[config.mk]
export PLATFORM = asap7
export DESIGN_NAME = mux_rr_nto1
export DESIGN_NICKNAME = d
export VERILOG_FILES = /design/src/rtl/mux_rr_nto1_pkg.sv /design/src/rtl/mux_rr_nto1_rr_pick.sv /design/src/rtl/mux_rr_nto1.sv
export SDC_FILE = /design/constraint.sdc
export NUM_CORES = 1
export LEC_CHECK = 0
export ABC_AREA = 1
export BUFFER_PORTS_ARGS = -buffer_cell BUFx2_ASAP7_75t_R
export CAP_MARGIN = 10
export CORE_AREA = 2.5 2.5 13.8 14
export CORNER = WC
export DETAILED_ROUTE_END_ITERATION = 10
export DIE_AREA = 0 0 16.3 16.5
export GPL_TIMING_DRIVEN = 0
export PLACE_DENSITY_LB_ADDON = 0.25
export SKIP_CTS_REPAIR_TIMING = 1
export SYNTH_ARGS = -nofsm -noshare
export SYNTH_HDL_FRONTEND = slang
export SYNTH_SLANG_ARGS = --single-unit
[constraint.sdc]
# times in ps, capacitances in fF
create_clock -name clk -period 987 [get_ports clk]
set_input_delay 197.4 -clock clk [delete_from_list [all_inputs] [get_ports clk]]
set_output_delay 197.4 -clock clk [all_outputs]
set_load 0.5 [all_outputs]
[src/rtl/mux_rr_nto1_pkg.sv]
// Shared definitions for the round-robin N:1 multiplexer.
//   MODE_FIXED / MODE_RR : encodings of the 'mode' input.
//   clog2_min1()         : index width for n channels, never less than 1 bit.
package mux_rr_nto1_pkg;

    localparam logic MODE_FIXED = 1'b0;
    localparam logic MODE_RR    = 1'b1;

    // $clog2 gives 0 for n<=1; a channel-index field must still be one bit wide.
    function automatic int clog2_min1(input int n);
        int w;
        w = $clog2(n);
        if (w < 1) begin
            w = 1;
        end
        return w;
    endfunction

endpackage

[src/rtl/mux_rr_nto1_rr_pick.sv]
// Round-robin picker: finds the first asserted request at or after 'ptr',
// wrapping past NCH-1 back to 0. Purely combinational.
// Ports:
//   req     [NCH]  request vector
//   ptr     [SELW] highest-priority channel, must be < NCH
//   gnt_vld        any request asserted
//   gnt_idx [SELW] winning channel index (0 when gnt_vld=0)
module mux_rr_nto1_rr_pick
    import mux_rr_nto1_pkg::*;
#(
    parameter int NCH  = 8,
    parameter int SELW = clog2_min1(NCH)
) (
    input  logic [NCH-1:0]  req,
    input  logic [SELW-1:0] ptr,
    output logic            gnt_vld,
    output logic [SELW-1:0] gnt_idx
);

    localparam logic [SELW:0] NCH_EXT = (SELW+1)'(NCH);

    logic [2*NCH-1:0] req_dbl;
    logic [NCH-1:0]   req_rot;
    logic [SELW-1:0]  off;
    logic [SELW:0]    sum;

    // Rotate so that channel 'ptr' lands at bit 0; the doubled vector
    // supplies the wrapped-around channels above it.
    always_comb begin
        req_dbl = {req, req};
        req_rot = NCH'(req_dbl >> ptr);
    end

    // Lowest set bit of the rotated vector wins.
    always_comb begin
        off = '0;
        for (int i = NCH - 1; i >= 0; i--) begin
            if (req_rot[i]) begin
                off = SELW'(i);
            end
        end
    end

    // Un-rotate: add the pointer back, modulo NCH. ptr+off <= 2*NCH-2,
    // so one conditional subtract is enough.
    always_comb begin
        sum = {1'b0, ptr} + {1'b0, off};
        if (sum >= NCH_EXT) begin
            sum = sum - NCH_EXT;
        end
        gnt_vld = |req;
        gnt_idx = gnt_vld ? sum[SELW-1:0] : '0;
    end

endmodule

[src/rtl/mux_rr_nto1.sv]
// N:1 multiplexer with a registered output and valid/ready flow control.
// Mode 0 forwards the channel chosen by 'sel'; mode 1 scans the channels
// round-robin starting after the last channel served.
// Ports:
//   clk, rst_n            clock, async active-low reset
//   din      [NCH*WIDTH]  packed channel data, channel i at [i*WIDTH +: WIDTH]
//   ch_valid [NCH]        per-channel valid
//   ch_ready [NCH]        per-channel accept (combinational, one-hot or zero)
//   mode                  MODE_FIXED / MODE_RR
//   sel      [SELW]       channel used in fixed mode
//   dout     [WIDTH]      registered output word
//   dout_ch  [SELW]       channel that supplied dout
//   dout_valid            output register holds a word
//   out_ready             consumer takes dout this cycle
module mux_rr_nto1
    import mux_rr_nto1_pkg::*;
#(
    parameter int WIDTH = 8,
    parameter int NCH   = 8,
    parameter int SELW  = clog2_min1(NCH)
) (
    input  logic                 clk,
    input  logic                 rst_n,
    input  logic [NCH*WIDTH-1:0] din,
    input  logic [NCH-1:0]       ch_valid,
    output logic [NCH-1:0]       ch_ready,
    input  logic                 mode,
    input  logic [SELW-1:0]      sel,
    output logic [WIDTH-1:0]     dout,
    output logic [SELW-1:0]      dout_ch,
    output logic                 dout_valid,
    input  logic                 out_ready
);

    logic [WIDTH-1:0] dout_q, dout_d;
    logic [SELW-1:0]  dout_ch_q, dout_ch_d;
    logic             dout_valid_q, dout_valid_d;
    logic [SELW-1:0]  rr_ptr_q, rr_ptr_d;

    logic             load;
    logic             fix_vld;
    logic             rr_vld;
    logic [SELW-1:0]  rr_idx;
    logic             grant_vld;
    logic [SELW-1:0]  grant;
    logic [WIDTH-1:0] grant_word;

    mux_rr_nto1_rr_pick #(
        .NCH  (NCH),
        .SELW (SELW)
    ) u_rr_pick (
        .req     (ch_valid),
        .ptr     (rr_ptr_q),
        .gnt_vld (rr_vld),
        .gnt_idx (rr_idx)
    );

    assign load = !dout_valid_q || out_ready;

    // Decoding sel against each real channel means an out-of-range sel
    // (possible when NCH is not a power of two) matches nothing.
    always_comb begin
        fix_vld = 1'b0;
        for (int i = 0; i < NCH; i++) begin
            if (sel == SELW'(i)) begin
                fix_vld = ch_valid[i];
            end
        end
    end

    always_comb begin
        if (mode == MODE_RR) begin
            grant_vld = rr_vld;
            grant     = rr_idx;
        end else begin
            grant_vld = fix_vld;
            grant     = sel;
        end
    end

    always_comb begin
        grant_word = '0;
        for (int i = 0; i < NCH; i++) begin
            if (grant == SELW'(i)) begin
                grant_word = din[i*WIDTH +: WIDTH];
            end
        end
    end

    // While in reset the output register reads empty (load=1), so ready
    // must be gated by rst_n explicitly.
    always_comb begin
        ch_ready = '0;
        for (int i = 0; i < NCH; i++) begin
            ch_ready[i] = rst_n && load && grant_vld && (grant == SELW'(i));
        end
    end

    always_comb begin
        dout_d       = dout_q;
        dout_ch_d    = dout_ch_q;
        dout_valid_d = dout_valid_q;
        rr_ptr_d     = rr_ptr_q;
        if (load) begin
            if (grant_vld) begin
                dout_d       = grant_word;
                dout_ch_d    = grant;
                dout_valid_d = 1'b1;
                if (mode == MODE_RR) begin
                    rr_ptr_d = (grant == SELW'(NCH - 1)) ? '0 : grant + SELW'(1);
                end
            end else begin
                dout_valid_d = 1'b0;
            end
        end
    end

    always_ff @(posedge clk or negedge rst_n) begin
        if (!rst_n) begin
            dout_q       <= '0;
            dout_ch_q    <= '0;
            dout_valid_q <= 1'b0;
            rr_ptr_q     <= '0;
        end else begin
            dout_q       <= dout_d;
            dout_ch_q    <= dout_ch_d;
            dout_valid_q <= dout_valid_d;
            rr_ptr_q     <= rr_ptr_d;
        end
    end

    assign dout       = dout_q;
    assign dout_ch    = dout_ch_q;
    assign dout_valid = dout_valid_q;

endmodule

[asap7_excerpts/config.mk]
# Excerpt of asap7/config.mk
# The design's config.mk overrides what is set with ?=.
export DONT_USE_CELLS          = *x1p*_ASAP7* *xp*_ASAP7*
export DONT_USE_CELLS          += SDF* ICG*
export PLACE_DENSITY ?= 0.60
export MIN_ROUTING_LAYER       ?= M2
export MIN_CLK_ROUTING_LAYER   ?= M4
export MAX_ROUTING_LAYER       ?= M7
[asap7_excerpts/tech.lef]
# Excerpt of asap7/lef/asap7_tech_1x_201209.lef
LAYER M2
  TYPE ROUTING ;
  DIRECTION HORIZONTAL ;
  WIDTH 0.018 ;
  PITCH 0.045 0.036 ;
END M2
LAYER M3
  TYPE ROUTING ;
  DIRECTION VERTICAL ;
  PITCH 0.036 ;
  WIDTH 0.018 ;
END M3
LAYER M4
  TYPE ROUTING ;
  DIRECTION HORIZONTAL ;
  PITCH 0.048 ;
  WIDTH 0.024 ;
END M4
LAYER M5
  TYPE ROUTING ;
  DIRECTION VERTICAL ;
  PITCH 0.048 ;
  WIDTH 0.024 ;
END M5
LAYER M6
  TYPE ROUTING ;
  DIRECTION HORIZONTAL ;
  PITCH 0.064 ;
  WIDTH 0.032 ;
END M6
LAYER M7
  TYPE ROUTING ;
  DIRECTION VERTICAL ;
  PITCH 0.064 ;
  WIDTH 0.032 ;
  TYPE ROUTING ;
  DIRECTION VERTICAL ;
END M7
# Excerpt of asap7/lef/asap7sc7p5t_28_R_1x_220121a.lef
SITE asap7sc7p5t
  CLASS CORE ;
  SIZE 0.054 BY 0.270 ;
END asap7sc7p5t
[asap7_excerpts/setRC.tcl]
# Excerpt of asap7/setRC.tcl
# kohm/um and fF/um, for estimates until the routed wires are extracted.
set_layer_rc -layer M2 -resistance 4.62311E-02 -capacitance 1.84542E-01
set_layer_rc -layer M3 -resistance 3.63251E-02 -capacitance 1.53955E-01
set_layer_rc -layer M4 -resistance 2.03083E-02 -capacitance 1.89434E-01
set_layer_rc -layer M5 -resistance 1.93005E-02 -capacitance 1.71593E-01
set_layer_rc -layer M6 -resistance 1.18619E-02 -capacitance 1.76146E-01
set_layer_rc -layer M7 -resistance 1.25311E-02 -capacitance 1.47030E-01
set_wire_rc -signal -resistance 3.23151E-02 -capacitance 1.73323E-01
set_wire_rc -clock -resistance 5.13971E-02 -capacitance 1.44549E-01
[asap7_excerpts/cells.lib]
/* An excerpt, not the whole library; the values are those that the flow read. Cells: for some kinds
   of gate, the type with the most instances after synthesis of the first run. Some cells of the
   worst setup path after synthesis of the first run are included. Some of that path's arcs have
   their delay table, in full. Units and nominal conditions, the same in each file, are given once.
   Other cells, attributes and tables are omitted. */
/* asap7/lib/NLDM/asap7sc7p5t_AO_RVT_SS_nldm_211120.lib.gz */
library (asap7sc7p5t_AO_RVT_SS_nldm_211120) {
  delay_model : table_lookup;
  capacitive_load_unit (1,ff);
  leakage_power_unit : "1pW";
  time_unit : "1ps";
  voltage_unit : "1V";
  input_threshold_pct_fall : 50;
  input_threshold_pct_rise : 50;
  nom_temperature : 100;
  nom_voltage : 0.63;
  output_threshold_pct_fall : 50;
  output_threshold_pct_rise : 50;
  slew_lower_threshold_pct_fall : 10;
  slew_lower_threshold_pct_rise : 10;
  slew_upper_threshold_pct_fall : 90;
  slew_upper_threshold_pct_rise : 90;
  operating_conditions (PVT_0P63V_100C) {
    process : 1;
    temperature : 100;
    voltage : 0.63;
  }
  cell (AOI21x1_ASAP7_75t_R) {
    area : 0.11664;
    leakage_power () {
      value : 1808.77;
    }
    pin (Y) {
      direction : output;
      function : "(!A1 * !B) + (!A2 * !B)";
    }
    pin (A1) {
      direction : input;
      capacitance : 1.02945;
      rise_capacitance : 1.02081;
      fall_capacitance : 1.02945;
    }
    pin (A2) {
      direction : input;
      capacitance : 0.885352;
      rise_capacitance : 0.885352;
      fall_capacitance : 0.883103;
    }
    pin (B) {
      direction : input;
      capacitance : 1.06635;
      rise_capacitance : 1.06635;
      fall_capacitance : 1.06424;
    }
  }
}
/* asap7/lib/NLDM/asap7sc7p5t_INVBUF_RVT_SS_nldm_220122.lib.gz */
library (asap7sc7p5t_INVBUF_RVT_SS_nldm_211120) {
  lu_table_template (delay_template_7x7_x1) {
    variable_1 : input_net_transition;
    variable_2 : total_output_net_capacitance;
  }
  cell (INVx1_ASAP7_75t_R) {
    area : 0.04374;
    leakage_power () {
      value : 707.158;
    }
    pin (Y) {
      direction : output;
      function : "!A";
      timing () {
        related_pin : "A";
        timing_sense : negative_unate;
        timing_type : combinational;
        cell_rise (delay_template_7x7_x1) {
          index_1 ("5, 10, 20, 40, 80, 160, 320");
          index_2 ("0.72, 1.44, 2.88, 5.76, 11.52, 23.04, 46.08");
          values ( \
            "9.93603, 14.6233, 23.8787, 42.3144, 79.1168, 152.711, 299.817", \
            "11.7055, 16.4251, 25.6911, 44.1006, 80.8881, 154.471, 301.598", \
            "15.21, 20.0288, 29.3156, 47.7034, 84.4857, 158.116, 305.027", \
            "20.1677, 26.8262, 36.9058, 55.3468, 92.0173, 165.379, 312.396", \
            "26.7299, 36.0015, 49.924, 70.5385, 107.323, 180.453, 327.172", \
            "35.0102, 47.861, 67.3146, 96.2208, 137.845, 211.234, 357.597", \
            "45.5214, 63.2034, 89.6068, 130.32, 188.379, 272.288, 419.513" \
          );
        }
      }
    }
    pin (A) {
      direction : input;
      capacitance : 0.578766;
      rise_capacitance : 0.578766;
      fall_capacitance : 0.578112;
    }
  }
}
/* asap7/lib/NLDM/asap7sc7p5t_OA_RVT_SS_nldm_211120.lib.gz */
library (asap7sc7p5t_OA_RVT_SS_nldm_211120) {
  lu_table_template (delay_template_7x7_x1) {
    variable_1 : input_net_transition;
    variable_2 : total_output_net_capacitance;
  }
  cell (OAI21x1_ASAP7_75t_R) {
    area : 0.11664;
    pin (Y) {
      direction : output;
      function : "(!A1 * !A2) + (!B)";
      timing () {
        related_pin : "A2";
        timing_sense : negative_unate;
        timing_type : combinational;
        cell_fall (delay_template_7x7_x1) {
          index_1 ("5, 10, 20, 40, 80, 160, 320");
          index_2 ("0.72, 1.44, 2.88, 5.76, 11.52, 23.04, 46.08");
          values ( \
            "10.9472, 14.1369, 20.4552, 33.0275, 58.1278, 108.28, 208.552", \
            "12.3579, 15.5577, 21.8697, 34.47, 59.5622, 109.704, 209.95", \
            "14.9205, 18.25, 24.5321, 37.1609, 62.2959, 112.46, 212.663", \
            "18.8855, 22.7291, 29.7873, 42.5537, 67.5374, 117.713, 217.985", \
            "24.6344, 29.6402, 38.1555, 52.697, 78.3975, 128.618, 228.891", \
            "32.2809, 39.1273, 50.472, 68.7485, 98.4103, 150.549, 250.888", \
            "42.4295, 51.7722, 67.3985, 91.4847, 128.525, 189.659, 293.727" \
          );
        }
      }
    }
    pin (A1) {
      direction : input;
      capacitance : 1.02824;
      rise_capacitance : 1.02824;
      fall_capacitance : 1.01848;
    }
    pin (A2) {
      direction : input;
      capacitance : 0.874367;
      rise_capacitance : 0.874367;
      fall_capacitance : 0.872499;
    }
    pin (B) {
      direction : input;
      capacitance : 1.16756;
      rise_capacitance : 1.16664;
      fall_capacitance : 1.16756;
    }
  }
}
/* asap7/lib/NLDM/asap7sc7p5t_SIMPLE_RVT_SS_nldm_211120.lib.gz */
library (asap7sc7p5t_SIMPLE_RVT_SS_nldm_211120) {
  cell (NAND3x1_ASAP7_75t_R) {
    area : 0.16038;
    leakage_power () {
      value : 1108.92;
    }
    pin (Y) {
      direction : output;
      function : "(!A) + (!B) + (!C)";
    }
    pin (A) {
      direction : input;
      capacitance : 1.2053;
      rise_capacitance : 1.2042;
      fall_capacitance : 1.2053;
    }
    pin (B) {
      direction : input;
      capacitance : 1.17111;
      rise_capacitance : 1.17111;
      fall_capacitance : 1.12726;
    }
    pin (C) {
      direction : input;
      capacitance : 1.11928;
      rise_capacitance : 1.11928;
      fall_capacitance : 1.06684;
    }
  }
  cell (NOR2x1_ASAP7_75t_R) {
    area : 0.08748;
    leakage_power () {
      value : 1352.53;
    }
    pin (Y) {
      direction : output;
      function : "(!A * !B)";
    }
    pin (A) {
      direction : input;
      capacitance : 0.940205;
      rise_capacitance : 0.913092;
      fall_capacitance : 0.940205;
    }
    pin (B) {
      direction : input;
      capacitance : 0.955654;
      rise_capacitance : 0.955654;
      fall_capacitance : 0.953931;
    }
  }
}
======== The excerpt's cells in the synthesized netlist of the first run ========
cells by type
  cell type                      count  area of all instances (um2)
  NAND3x1                        56     8.981
  INVx1                          38     1.662
  NOR2x1                         31     2.712
  AOI21x1                        24     2.799
  OAI21x1                        21     2.449
  types not in the excerpt (27)  139    18.590
  all cells                      309    37.194

======== Slew, load and delay along the worst setup path after synthesis of the first run ========
OpenSTA, ideal clock, no wires.
start of the path
  path type ............................... input to output
  input arrival ........................... 197.4 ps
arcs
  cell type  pins     transitions  slew at the input (ps)  fanout  load capacitance (fF)  arc delay (ps)  arrival at the output (ps)
  INVx1      A->Y     fall->rise   0.0                     3       1.98                   16.3            213.7
  NOR2x1     B->Y     rise->fall   31.6                    2       1.42                   22.9            236.6
  OR3x1      A->Y     fall->fall   25.1                    1       0.89                   46.0            282.6
  NAND2x1    A->Y     fall->rise   20.7                    2       1.75                   27.4            310.0
  OAI21x1    A2->Y    rise->fall   36.3                    2       2.02                   24.7            334.6
  AOI21x1    B->Y     fall->rise   32.6                    1       0.87                   23.8            358.5
  OAI21x1    A2->Y    rise->fall   28.7                    2       1.37                   19.9            378.3
  AOI21x1    A2->Y    fall->rise   23.1                    3       2.67                   32.1            410.5
  AND2x4     B->Y     rise->rise   52.1                    2       2.42                   39.6            450.1
  FAx1       CI->CON  rise->fall   17.9                    1       0.89                   25.7            475.8
  XOR2x2     B->Y     fall->fall   39.7                    1       1.37                   48.5            524.3
  XOR2x1     B->Y     fall->fall   18.6                    1       0.88                   38.2            562.5
  AOI21x1    A2->Y    fall->rise   19.3                    4       3.05                   33.5            596.0
  BUFx2      A->Y     rise->rise   54.5                    10      9.01                   66.0            662.0
  AND2x2     A->Y     rise->rise   69.5                    7       5.28                   57.0            719.0
  AND3x1     A->Y     rise->rise   45.6                    1       0.50                   41.7            760.7
at the end point
  data arrival time ....................... 760.7 ps
  required time ........................... 789.6 ps
  setup slack ............................. 28.9 ps

==> results summary, run 1 <==
Once the floorplan was initialized, standard cells occupied 29.9% of the core. The leakage power of the design is roughly 530 nW. Setup repair after global routing could not meet its margin everywhere. The total routing resource utilization after global routing is 4.92%. The largest fanout of any net on the critical path is 6. The count of max-cap constraint violations came out at 0. The aggregate global routing overflow is 0. Clock-pin slew was measured on the worst setup and hold paths at 30 ps. The flow ran to the end, and the final reports show no timing, DRC or antenna violations.

In this run the count of I/O pins placed on the die edge is 99. Leaving out fill and tap cells, the most frequent cell in the layout is BUFx2. The insertion delay of the later-clocked pin in the worst-skew pair came out at 72 ps. The number of cells produced by synthesis came out at 309. The region available for standard cell placement spans 124 µm². The hold violation count in the final report is 0. The largest area contributor in the synthesized netlist is NAND3x1. The routed wire length on M4 is 73 µm. After layout, the worst path uses between 90 and 100% of the clock period. The horizontal die dimension came out at 16.3 µm. The average footprint of a synthesized cell is about 0.12 µm². The DRC violation count after routing came out at 0.

CTS placed an instance of BUFx4 at the clock tree root. The routed length on M2 came out at 382 µm. The post-synthesis instance area came out at ~37 µm². The relative slew slack is 52.0%. The number of buffers on the longest clock path came out at 2. The average vias per placed instance came out at 5.92.

The H-tree depth came out at 1. For the worst setup path, the data arrival time is between 700 and 800 ps. The total clock buffers created by CTS came out at 3.

The placer congestion estimate is 0.565. The power density of the placed cells came out at 6290 mW/mm². Buffers placed on the I/O ports in this run total between 90 and 100.

The library cells used most frequently in the layout, excluding fill and tap cells, are BUFx2, NAND3x1, INVx1, NAND2x1, NOR2x1. In this run, the number of DRC markers left after iteration 0 of detailed routing was 42. The sequential area share after synthesis came out at 15.3%.

The via count came out at ~3,200. The tightest hold path in the finished design has a slack of 98.0 ps. The area of the die came out at approximately 270 µm². The number of rows in the core area is ~40. The routed design has about 1100 µm of wire. The M3 wire length came out at 483 µm. The final total power came out at 0.327 mW.

Measured along the y axis, the die boundary spans roughly 17 µm. The time the worst path needs with I/O delays and setup is 983 ps. The total number of clock tree sinks came out at 15. The worst setup path is launched from a register. The area growth from synthesis to layout is 39.9%. The required time of the worst setup path came out at 790 ps. The layout cell share with drive strength beyond 1 is 43.3%. The area of the multi-input gates is 28.3 µm². The total count of max-transition violations in the final report came to 0. The number of failing setup endpoints in the final timing report is 0. The final-layout fill cell count came out at 676.

TritonCTS built the clock tree. The largest net degree at the start of global routing came out at 24. The routed length per instance is 2.10 µm. On the final layout, the worst clock skew is 4.26 ps.

The number of global-route vias before repair is 3,118. The count of yosys warnings during synthesis came out at 1. The critical path is of the reg2out type.

The number of nets in the layout is 543. The path type of the worst min-delay path is reg2reg. The number of standard cells in the final layout excluding fillers is 544. The first global-routing pass estimated 1650 µm of wire.

The count of unique library cells instantiated by Yosys is 32. The number of diodes is 0. The element type at the critical path end is an output port. The register area came out at 5.69 µm². The total half-perimeter wirelength after legalization and detailed placement came out at between 900 and 1000 µm.

By area the synthesized netlist is led by NAND3x1, DFFASRHQNx1, AOI21x1. For the pin with the worst max-slew slack, the measured transition is 154 ps. The number of register bits inferred by synthesis is 15.

Before antenna repair, the detailed router went through 4 iterations. Once detail routing completed, the nets flagged for antenna violations numbered 0. The top-area cell type share of the netlist area came out at 24.1%. The maximum operating frequency is 1020 MHz. The maximum VDD drop came out at between 2 and 2.5 mV.

The aggregate negative setup slack came out at 0 ps. The instance count after placement with tap cells included is 503.
## state kept, by name, summed over array words and instances, names as in the netlist
register,cells
dout,8
dout_ch,3
rr_ptr_q,3
dout_valid,1
## per-layer routing
layer | global-route usage [%] | share of wire, % | vias to the layer above
M6 | 0 | 0 | 0
M5 | 5.59 | 18 | 0
M7 | 0 | 0 | -
M1 | - | - | 1332
M4 | 1.07 | 6.4 | 75
M3 | 8.60 | 42 | 143
M2 | 9.32 | 33 | 1672
## Yosys cell counts
cell / count
AND2x2: 8
AND2x4: 1
AND3x1: 4
AND4x1: 8
AO21x1: 17
AOI211x1: 2
AOI21x1: 24
AOI221x1: 5
BUFx12f: 1
BUFx2: 6
BUFx3: 3
BUFx4: 1
BUFx4f: 1
BUFx6f: 4
BUFx8: 1
DFFASRHQNx1: 15
FAx1: 1
INVx1: 38
INVx2: 3
INVx4: 1
NAND2x1: 32
NAND3x1: 56
NOR2x1: 31
NOR2x2: 2
NOR3x1: 2
OA211x2: 2
OA21x2: 9
OAI21x1: 21
OR3x1: 6
TIEHIx1: 1
XOR2x1: 1
XOR2x2: 2
## worst max-delay path: stages, from the launching register on
cell	delay, ps
DFFASRHQNx1	111
BUFx6f	45
BUFx4f	30
NAND2x2	17
NAND2x1	17
NAND2x1	23
AO21x1	32
INVx1	12
AO21x1	41
INVx1	24
AOI21x1	20
AND2x4	34
FAx1	32
XOR2x2	53
XOR2x1	39
AOI21x1	41
INVx2	38
NOR2x2	31
AND3x1	42
BUFx3	26
## through the flow
| step | utilization (%) | worst slack, ps | instance area [µm²] |
|---|---|---|---|
| global placement | 38.1 | -79.9 | 47.3 |
| floorplan | - | 28.9 | 37.8 |
| finish | 41.8 | 4.15 | 52.0 |
| CTS | 38.4 | -105 | 47.7 |
| detailed placement | 38.1 | -88.5 | 47.3 |
| global route | 41.8 | -29.5 | 52.0 |
## final timing paths
check                              end  cells past startpoint  slack [ps]   startpoint
setup / recovery           ch_ready[1]                     19           4  rr_ptr_q[0]
hold / removal              dout_valid                      1          98   dout_valid
setup reg to reg               dout[7]                     22         162  rr_ptr_q[0]
hold reg to reg             dout_valid                      1          98   dout_valid
max in group asynchronous   dout_ch[2]                      1         805        rst_n
min in group asynchronous      dout[4]                      1         147        rst_n
## power by group
group / internal (mW) / switching [mW] / leakage, nW
clock: 0.00505 / 0.00459 / 5.89
combinational: 0.129 / 0.161 / 483
sequential: 0.0249 / 0.00291 / 37.8
total: 0.159 / 0.168 / 527
## cells by family after synthesis
logic type,count (synthesis),share of synthesized area (%)
other,1,0.118
AO/OA/AOI/OAI,80,24.9
XOR/XNOR,3,1.33
buffers and inverters,59,10.4
flip-flops,15,15.3
AND/OR/NAND/NOR,150,47.4
adder cells (fa/ha/maj),1,0.549
## layout make-up
type	instances	share of cell area (%)
Buffer	16	4.26
Clock buffer	4	0.729
Inverter	42	3.92
Multi-Input combinational cell	234	54.4
Sequential cell	15	10.9
Tap cell	82	4.60
Tie cell	15	1.26
Timing Repair Buffer	136	19.9
No activity file was read; power rests on OpenSTA's default activity.
==> run 2, diff against run 1 <==
--- a/config.mk
+++ b/config.mk
@@ -14,6 +14,7 @@
 export DIE_AREA = 0 0 16.3 16.5
 export GPL_TIMING_DRIVEN = 0
 export PLACE_DENSITY_LB_ADDON = 0.25
+export SETUP_SLACK_MARGIN = 20.0
 export SKIP_CTS_REPAIR_TIMING = 1
 export SYNTH_ARGS = -nofsm -noshare
 export SYNTH_HDL_FRONTEND = slang
==> results summary, run 2 (same netlist as run 1, synthesis figures left out) <==
The area of the die is 269 µm² (unchanged). The cell sitting at the root of the clock tree is a BUFx4. The via count is 3,370 (+4.6%). The number of failing setup endpoints in the final timing report came out at 0 (unchanged). The worst register-to-register path begins at rr_ptr_q[0].

The remaining antenna violation count after routing is 0 (unchanged). The critical path class is reg2out. The path depth of the worst reg2reg path came out at 22 (unchanged).

The hold violation count in the final report came out at 0 (unchanged). The final routed wirelength across all metal layers came out at 1170 µm (+2.4%). The relative slew slack is 50.9% (-1.1 points).

The register area is 5.69 µm² (unchanged). The clock transition at the registers of the reported paths was 30 ps (about the same). The largest net degree at the start of global routing came out at 24 (unchanged). The initial core utilization came out at 29.9% (unchanged). The required time of the worst setup path is 790 ps (about the same). The area of the multi-input gates is 28.3 µm² (unchanged). The horizontal die dimension came out at 16.3 µm (unchanged). The number of top-level design ports came to 99 (unchanged). The endpoint arrival time on the critical path is 788 ps (+2 ps). The path type of the worst min-delay path is reg2reg. The time the worst path needs with I/O delays and setup is 985 ps (+2.23 ps). The final worst-path setup slack came out at 1.92 ps (-2.23 ps). The layout cell share with drive strength beyond 1 came out at 45.0% (+1.7 points). The wire length of the first global-routing pass came out at 1650 µm (unchanged).

In the layout the commonest cells are BUFx2, NAND3x1, INVx1, NAND2x1, NOR2x1. The largest clock skew in the final design is 4.24 ps (-0.0128 ps). The total iterations of the first detailed-routing run came to 4 (unchanged). The most common cell after layout, fill and taps aside is BUFx2. The count of max-cap constraint violations came out at 0 (unchanged). The worst register-to-register path ends at dout[5].

The average vias per placed instance is 6.04 (+2.0%). The detailed router used layers up to and including M5. The register-to-register setup slack came out at 160 ps (-2 ps).

The setup slack after placement came out at -88.5 ps (unchanged). The maximum VDD drop came out at 2.83 mV (+14%). The routed wire length on M4 came out at 74 µm (+1.4%). The worst setup path is launched from a register. The hold path depth came to 1 (unchanged). Setup repair after global routing could not meet its margin everywhere. The final-layout fill cell count is 680 (+0.59%).

The total number of clock tree sinks is 15 (unchanged). The run finished with clean final reports. The routed length per instance is 2.09 µm (-0.20%). The total clock buffers created by CTS came to 3 (unchanged). The total non-filler cell area in the finished layout came out at 53.2 µm² (+2.2%).

The part of the cycle the worst path needs is 99.8% (+0.23 points). The instance count after placement with tap cells included came out at 503 (unchanged). The aggregate global routing overflow is 0 (unchanged). The leakage power of the design came out at 553 nW (+4.9%). The largest fanout of any net on the critical path is 6 (unchanged).

The insertion delay of the later-clocked pin in the worst-skew pair came out at 72 ps (about the same). The transition time at the pin with the least slew margin came out at 157 ps (+3.48 ps). The total routing resource utilization after global routing is 4.92% (unchanged). The startpoint of the worst hold path is dout_valid. The count of buffers from port buffering is 98 (unchanged). The flip-flop count of the largest register, all copies and words added came out at 8 (unchanged). The placed cell area is 47.3 µm² (unchanged). For hold timing, the worst endpoint is dout_valid.

The routed length on M2 is 394 µm (+3.1%). The growth of design area from synthesis to finish came out at 42.9%. The H-tree depth came to 1 (unchanged). The number of standard cells in the final layout excluding fillers came out at 558 (+2.6%).

The power density of the placed cells is 6400 mW/mm² (+1.7%). The number of nets in the layout came to 557 (+2.6%). TritonCTS built the clock tree. The area of the placeable core is 124 µm² (unchanged). The maximum operating frequency is 1020 MHz (-0.23%). The total count of max-transition violations in the final report came out at 0 (unchanged). The placer congestion estimate is 0.565 (unchanged). The number of global-route vias before repair was 3,118 (unchanged). The DRC violation count after routing was 0 (unchanged). The die span in y is 16.5 µm (unchanged).

The detailed router's first-iteration violation count came out at 27 (-36%). The number of diodes was 0 (unchanged). The total half-perimeter wirelength after legalization and detailed placement is 972 µm (unchanged). The worst setup path is captured at an output port. The number of buffers on the longest clock path is 2 (unchanged). The number of rows in the core area is 41 (unchanged). The M3 wire length came out at 499 µm (+3.3%).
==> run 2: metal layers <==
metal  up-vias  GRT usage (%)
M1        1360              -
M2        1780           9.32
M3         155           8.60
M4          75           1.07
M5           0           5.59
M6           0              0
M7           -              0
==> run 2: power breakdown <==
group          switching (mW)  leakage [nW]  internal [mW]
clock                 0.00458          5.89        0.00505
sequential            0.00292          37.8         0.0249
combinational           0.165           509          0.138
==> run 2: critical path: stages (launching register included) <==
cell         delay [ps]
DFFASRHQNx1         111
BUFx6f               44
BUFx3                32
NAND2x2              18
NAND2x1              17
NAND2x1              23
AO21x1               32
INVx1                12
AO21x1               41
INVx1                24
AOI21x1              21
AND2x4               35
FAx1                 32
XOR2x2               53
XOR2x1               39
AOI21x1              41
INVx2                38
NOR2x2               31
AND3x1               42
BUFx3                26
==> run 2: worst max-delay path by stage <==
stage                startpoint           to  slack (ps)  depth (start not counted)
floorplan           ch_valid[7]  ch_ready[0]          29                         16
global placement    ch_valid[7]  ch_ready[0]         -80                         18
detailed placement  ch_valid[7]  ch_ready[0]         -89                         18
CTS                 rr_ptr_q[0]  ch_ready[0]        -105                         18
global route        rr_ptr_q[0]  ch_ready[1]         -30                         19
finish              rr_ptr_q[0]  ch_ready[1]           2                         19
==> run 2: final cells by class <==
type | instances | area share [%]
Buffer | 17 | 4.55
Clock buffer | 4 | 0.713
Inverter | 42 | 3.84
Multi-Input combinational cell | 234 | 53.2
Sequential cell | 15 | 10.7
Tap cell | 82 | 4.50
Tie cell | 15 | 1.23
Timing Repair Buffer | 149 | 21.2
==> run 2: metrics by stage <==
stage | utilization, % | TNS, ps | hold WS, ps | total power [mW]
2_1_floorplan | - | 0 | 88.5 | 0.237
3_3_place_gp | 38.1 | -390 | 96.9 | 0.273
3_5_place_dp | 38.1 | -439 | 97.9 | 0.275
4_1_cts | 38.4 | -560 | 98.6 | 0.285
5_1_grt | 42.8 | -131 | 102 | 0.356
6_report | 42.8 | 0 | 98.8 | 0.340
==> run 3, diff against run 2 <==
--- a/config.mk
+++ b/config.mk
@@ -8,10 +8,10 @@
 export ABC_AREA = 1
 export BUFFER_PORTS_ARGS = -buffer_cell BUFx2_ASAP7_75t_R
 export CAP_MARGIN = 10
-export CORE_AREA = 2.5 2.5 13.8 14
+export CORE_AREA = 2.5 2.5 11.7 16.5
 export CORNER = WC
 export DETAILED_ROUTE_END_ITERATION = 10
-export DIE_AREA = 0 0 16.3 16.5
+export DIE_AREA = 0 0 14.2 19
 export GPL_TIMING_DRIVEN = 0
 export PLACE_DENSITY_LB_ADDON = 0.25
 export SETUP_SLACK_MARGIN = 20.0
==> results summary, run 3 (same netlist as run 1, synthesis figures left out) <==
The power dissipated by switching net loads was 0.168 mW (-2.3%). The largest clock skew in the final design came out at 3.56 ps (-0.684 ps). The leakage power of the design is 531 nW (-3.9%). Setup repair after global routing could not meet its margin everywhere. The power density of the placed cells is 6270 mW/mm² (-2.1%).

The aggregate global routing overflow came out at 0 (unchanged). The maximum VDD drop was 2.23 mV (-21%). The hold violation count in the final report is 0 (unchanged).

The die span in y came out at 19 µm (+15%). The total routing resource utilization after global routing is 4.95% (+0.023 points). The hold path depth came out at 1 (unchanged). The startpoint of the worst hold path is dout_valid. The relative contribution of sequential cells to total power is 8.4% (+0.2 points). The total count of max-transition violations in the final report came out at 0 (unchanged). The worst stage delay on the critical path came out at 59 ps (-52 ps). The insertion delay of the later-clocked pin in the worst-skew pair came out at 74 ps (+2 ps). The largest fanout of any net on the critical path came out at 8 (+2). The via count was 3,196 (-5.2%). The path class of the tightest hold or removal check is reg2reg.

The worst register-to-register path ends at dout[7]. The run finished with clean final reports. The fraction of power consumed by combinational cells is 87.7% (-1.3 points). The share of total power consumed by net switching was 51.2% (+0.60 points). The number of nets in the layout is 538 (-3.4%). The final-layout fill cell count came out at 681 (+0.15%). The area of the die is 270 µm² (+0.32%).

The DRC violation count after routing is 0 (unchanged). The clock transition at the registers of the reported paths came to 32 ps (+2 ps). The required time of the worst setup path came out at 790 ps (about the same).

STA classifies the critical path endpoint as an output port. The count of buffers from port buffering is 98 (unchanged). The maximum operating frequency is 1020 MHz (+0.42%). The total number of clock tree sinks is 15 (unchanged). The time the worst path needs with I/O delays and setup came to 981 ps (-4.09 ps). The count of max-cap constraint violations came out at 0 (unchanged). The part of the cycle the worst path needs came out at 99.4% (-0.41 points).

The register-to-register setup slack is 147 ps (-13 ps). The horizontal die dimension is 14.2 µm (-13%). The H-tree depth is 1 (unchanged).

The average vias per placed instance came out at 5.72 (-5.3%). The path with the worst hold slack has its endpoint at dout_valid. The wire length of the first global-routing pass is 1680 µm (+1.9%). The initial core utilization came out at 29.6% (-0.32 points). The detailed router's first-iteration violation count came to 60 (+120%). The root buffer cell chosen for the clock tree is BUFx4.

The number of failing setup endpoints in the final timing report is 0 (unchanged). The total half-perimeter wirelength after legalization and detailed placement is 1000 µm (+2.9%). The signal on the critical path passes through BUFx2, INVx2, NOR2x2, OR3x1, NAND2x1, OAI21x1, AOI21x1, OAI21x1, AOI21x1, AND2x4, FAx1, XOR2x2, XOR2x1, AOI21x1, INVx2, BUFx6f, AND4x1, BUFx3. The number of buffers on the longest clock path came out at 2 (unchanged). The startpoint identified for the worst register-to-register timing path is rr_ptr_q[0]. The routed length per instance came out at 2.08 µm (-0.95%). The area of the multi-input gates was 28.2 µm² (-0.21%).

In this run the worst setup path begins at ch_valid[5]. The final routed wirelength across all metal layers came out at 1160 µm (-0.77%). The endpoint arrival time on the critical path came out at 784 ps (-4 ps). The number of diodes is 0 (unchanged). The number of rows in the core area is 51 (+24%). Relative to the synthesized area, the layout overhead comes to 41.0%. The relative slew slack is 52.9% (+2.0 points). The clock share of power is 4.0% (+1.2 points). The worst setup path is of the in2out kind. In the layout the commonest cells are BUFx2, NAND3x1, INVx1, NAND2x1, NOR2x1.

STA classifies the critical path startpoint as a primary input. The placer congestion estimate came out at 0.553 (-2.1%). The placed cell area came out at 47.9 µm² (+1.2%). The flip-flop count of the largest register, all copies and words added was 8 (unchanged). The remaining antenna violation count after routing is 0 (unchanged). The layout cell share with drive strength beyond 1 was 42.0% (-2.9 points).

The transition time at the pin with the least slew margin came to 151 ps (-6.32 ps). The register area was 5.69 µm² (unchanged). The area of the placeable core came out at 126 µm² (+1.1%). The largest net degree at the start of global routing came to 24 (unchanged). The final total power came to 0.329 mW (-3.4%).

The slowest stage cell on the critical path is XOR2x2. The number of top-level design ports was 99 (unchanged). The path depth of the worst reg2reg path came to 22 (unchanged). The internal power consumption came out at 0.160 mW (-4.6%).

The total iterations of the first detailed-routing run was 3 (-1). The most common cell after layout, fill and taps aside is BUFx2. The total clock buffers created by CTS came to 3 (unchanged).

TritonCTS built the clock tree. The total non-filler cell area in the finished layout came out at 52.4 µm² (-1.3%). The number of global-route vias before repair is 3,101 (-0.55%). The cell seen most often among critical-path stages is AOI21x1.
run 3: cell types whose count changed in the layout (fill, tap and decap cells not counted), sizes merged:
cell and change:
BUF -19
run 3: cell type report:
cell class                      instances  share of cell area, %
Timing Repair Buffer                  130                   18.5
Tie cell                               15                   1.25
Tap cell                              102                   5.67
Inverter                               42                   3.86
Multi-Input combinational cell        234                   53.9
Buffer                                 17                   5.06
Sequential cell                        15                   10.8
Clock buffer                            4                  0.973
run 3: stage by stage:
step	setup TNS (ps)	worst slack, ps	utilization (%)	std cells	hold slack (ps)
6_report	0	6.01	41.7	559	94.9
5_1_grt	-140	-23.7	41.7	559	97.8
4_1_cts	-618	-108	38.5	527	94.3
3_5_place_dp	-454	-86.1	38.1	523	93.7
3_3_place_gp	-421	-81.4	38.1	523	94.0
2_1_floorplan	0	28.9	-	323	88.5
run 3: how the worst max path moves through the flow:
stage                       end  slack (ps)  depth (start not counted)
floorplan           ch_ready[0]          29                         16
global placement    ch_ready[0]         -81                         18
detailed placement  ch_ready[0]         -86                         18
CTS                 ch_ready[0]        -108                         18
global route        ch_ready[5]         -24                         18
finish              ch_ready[7]           6                         18
run 3: power by group through the flow:
| stage | logic [mW] | clock network (mW) | registers [mW] |
|---|---|---|---|
| 2_1_floorplan | 0.209 | 0 | 0.0281 |
| 3_3_place_gp | 0.245 | 0 | 0.0286 |
| 3_5_place_dp | 0.247 | 0 | 0.0286 |
| 4_1_cts | 0.248 | 0.0132 | 0.0282 |
| 5_1_grt | 0.303 | 0.0137 | 0.0279 |
| 6_report | 0.288 | 0.0131 | 0.0275 |
run 3: routing by layer:
metal / GRT usage [%] / part of all wire (%) / vias to the layer above / wire length [µm]
M1: - / - / 1321 / -
M3: 9.35 / 46 / 154 / 531
M2: 9.83 / 35 / 1659 / 406
M6: 0 / 0 / 0 / 0
M5: 3.34 / 10 / 4 / 117
M7: 0 / 0 / - / 0
M4: 1.74 / 9.0 / 58 / 104
run 3: critical path: cells and delay by family:
family,cells,cell delay [ps]
xor+xnor,2,92
simple gates,5,176
compound gates,5,136
fa+ha+maj,1,27
buf+inv,5,151
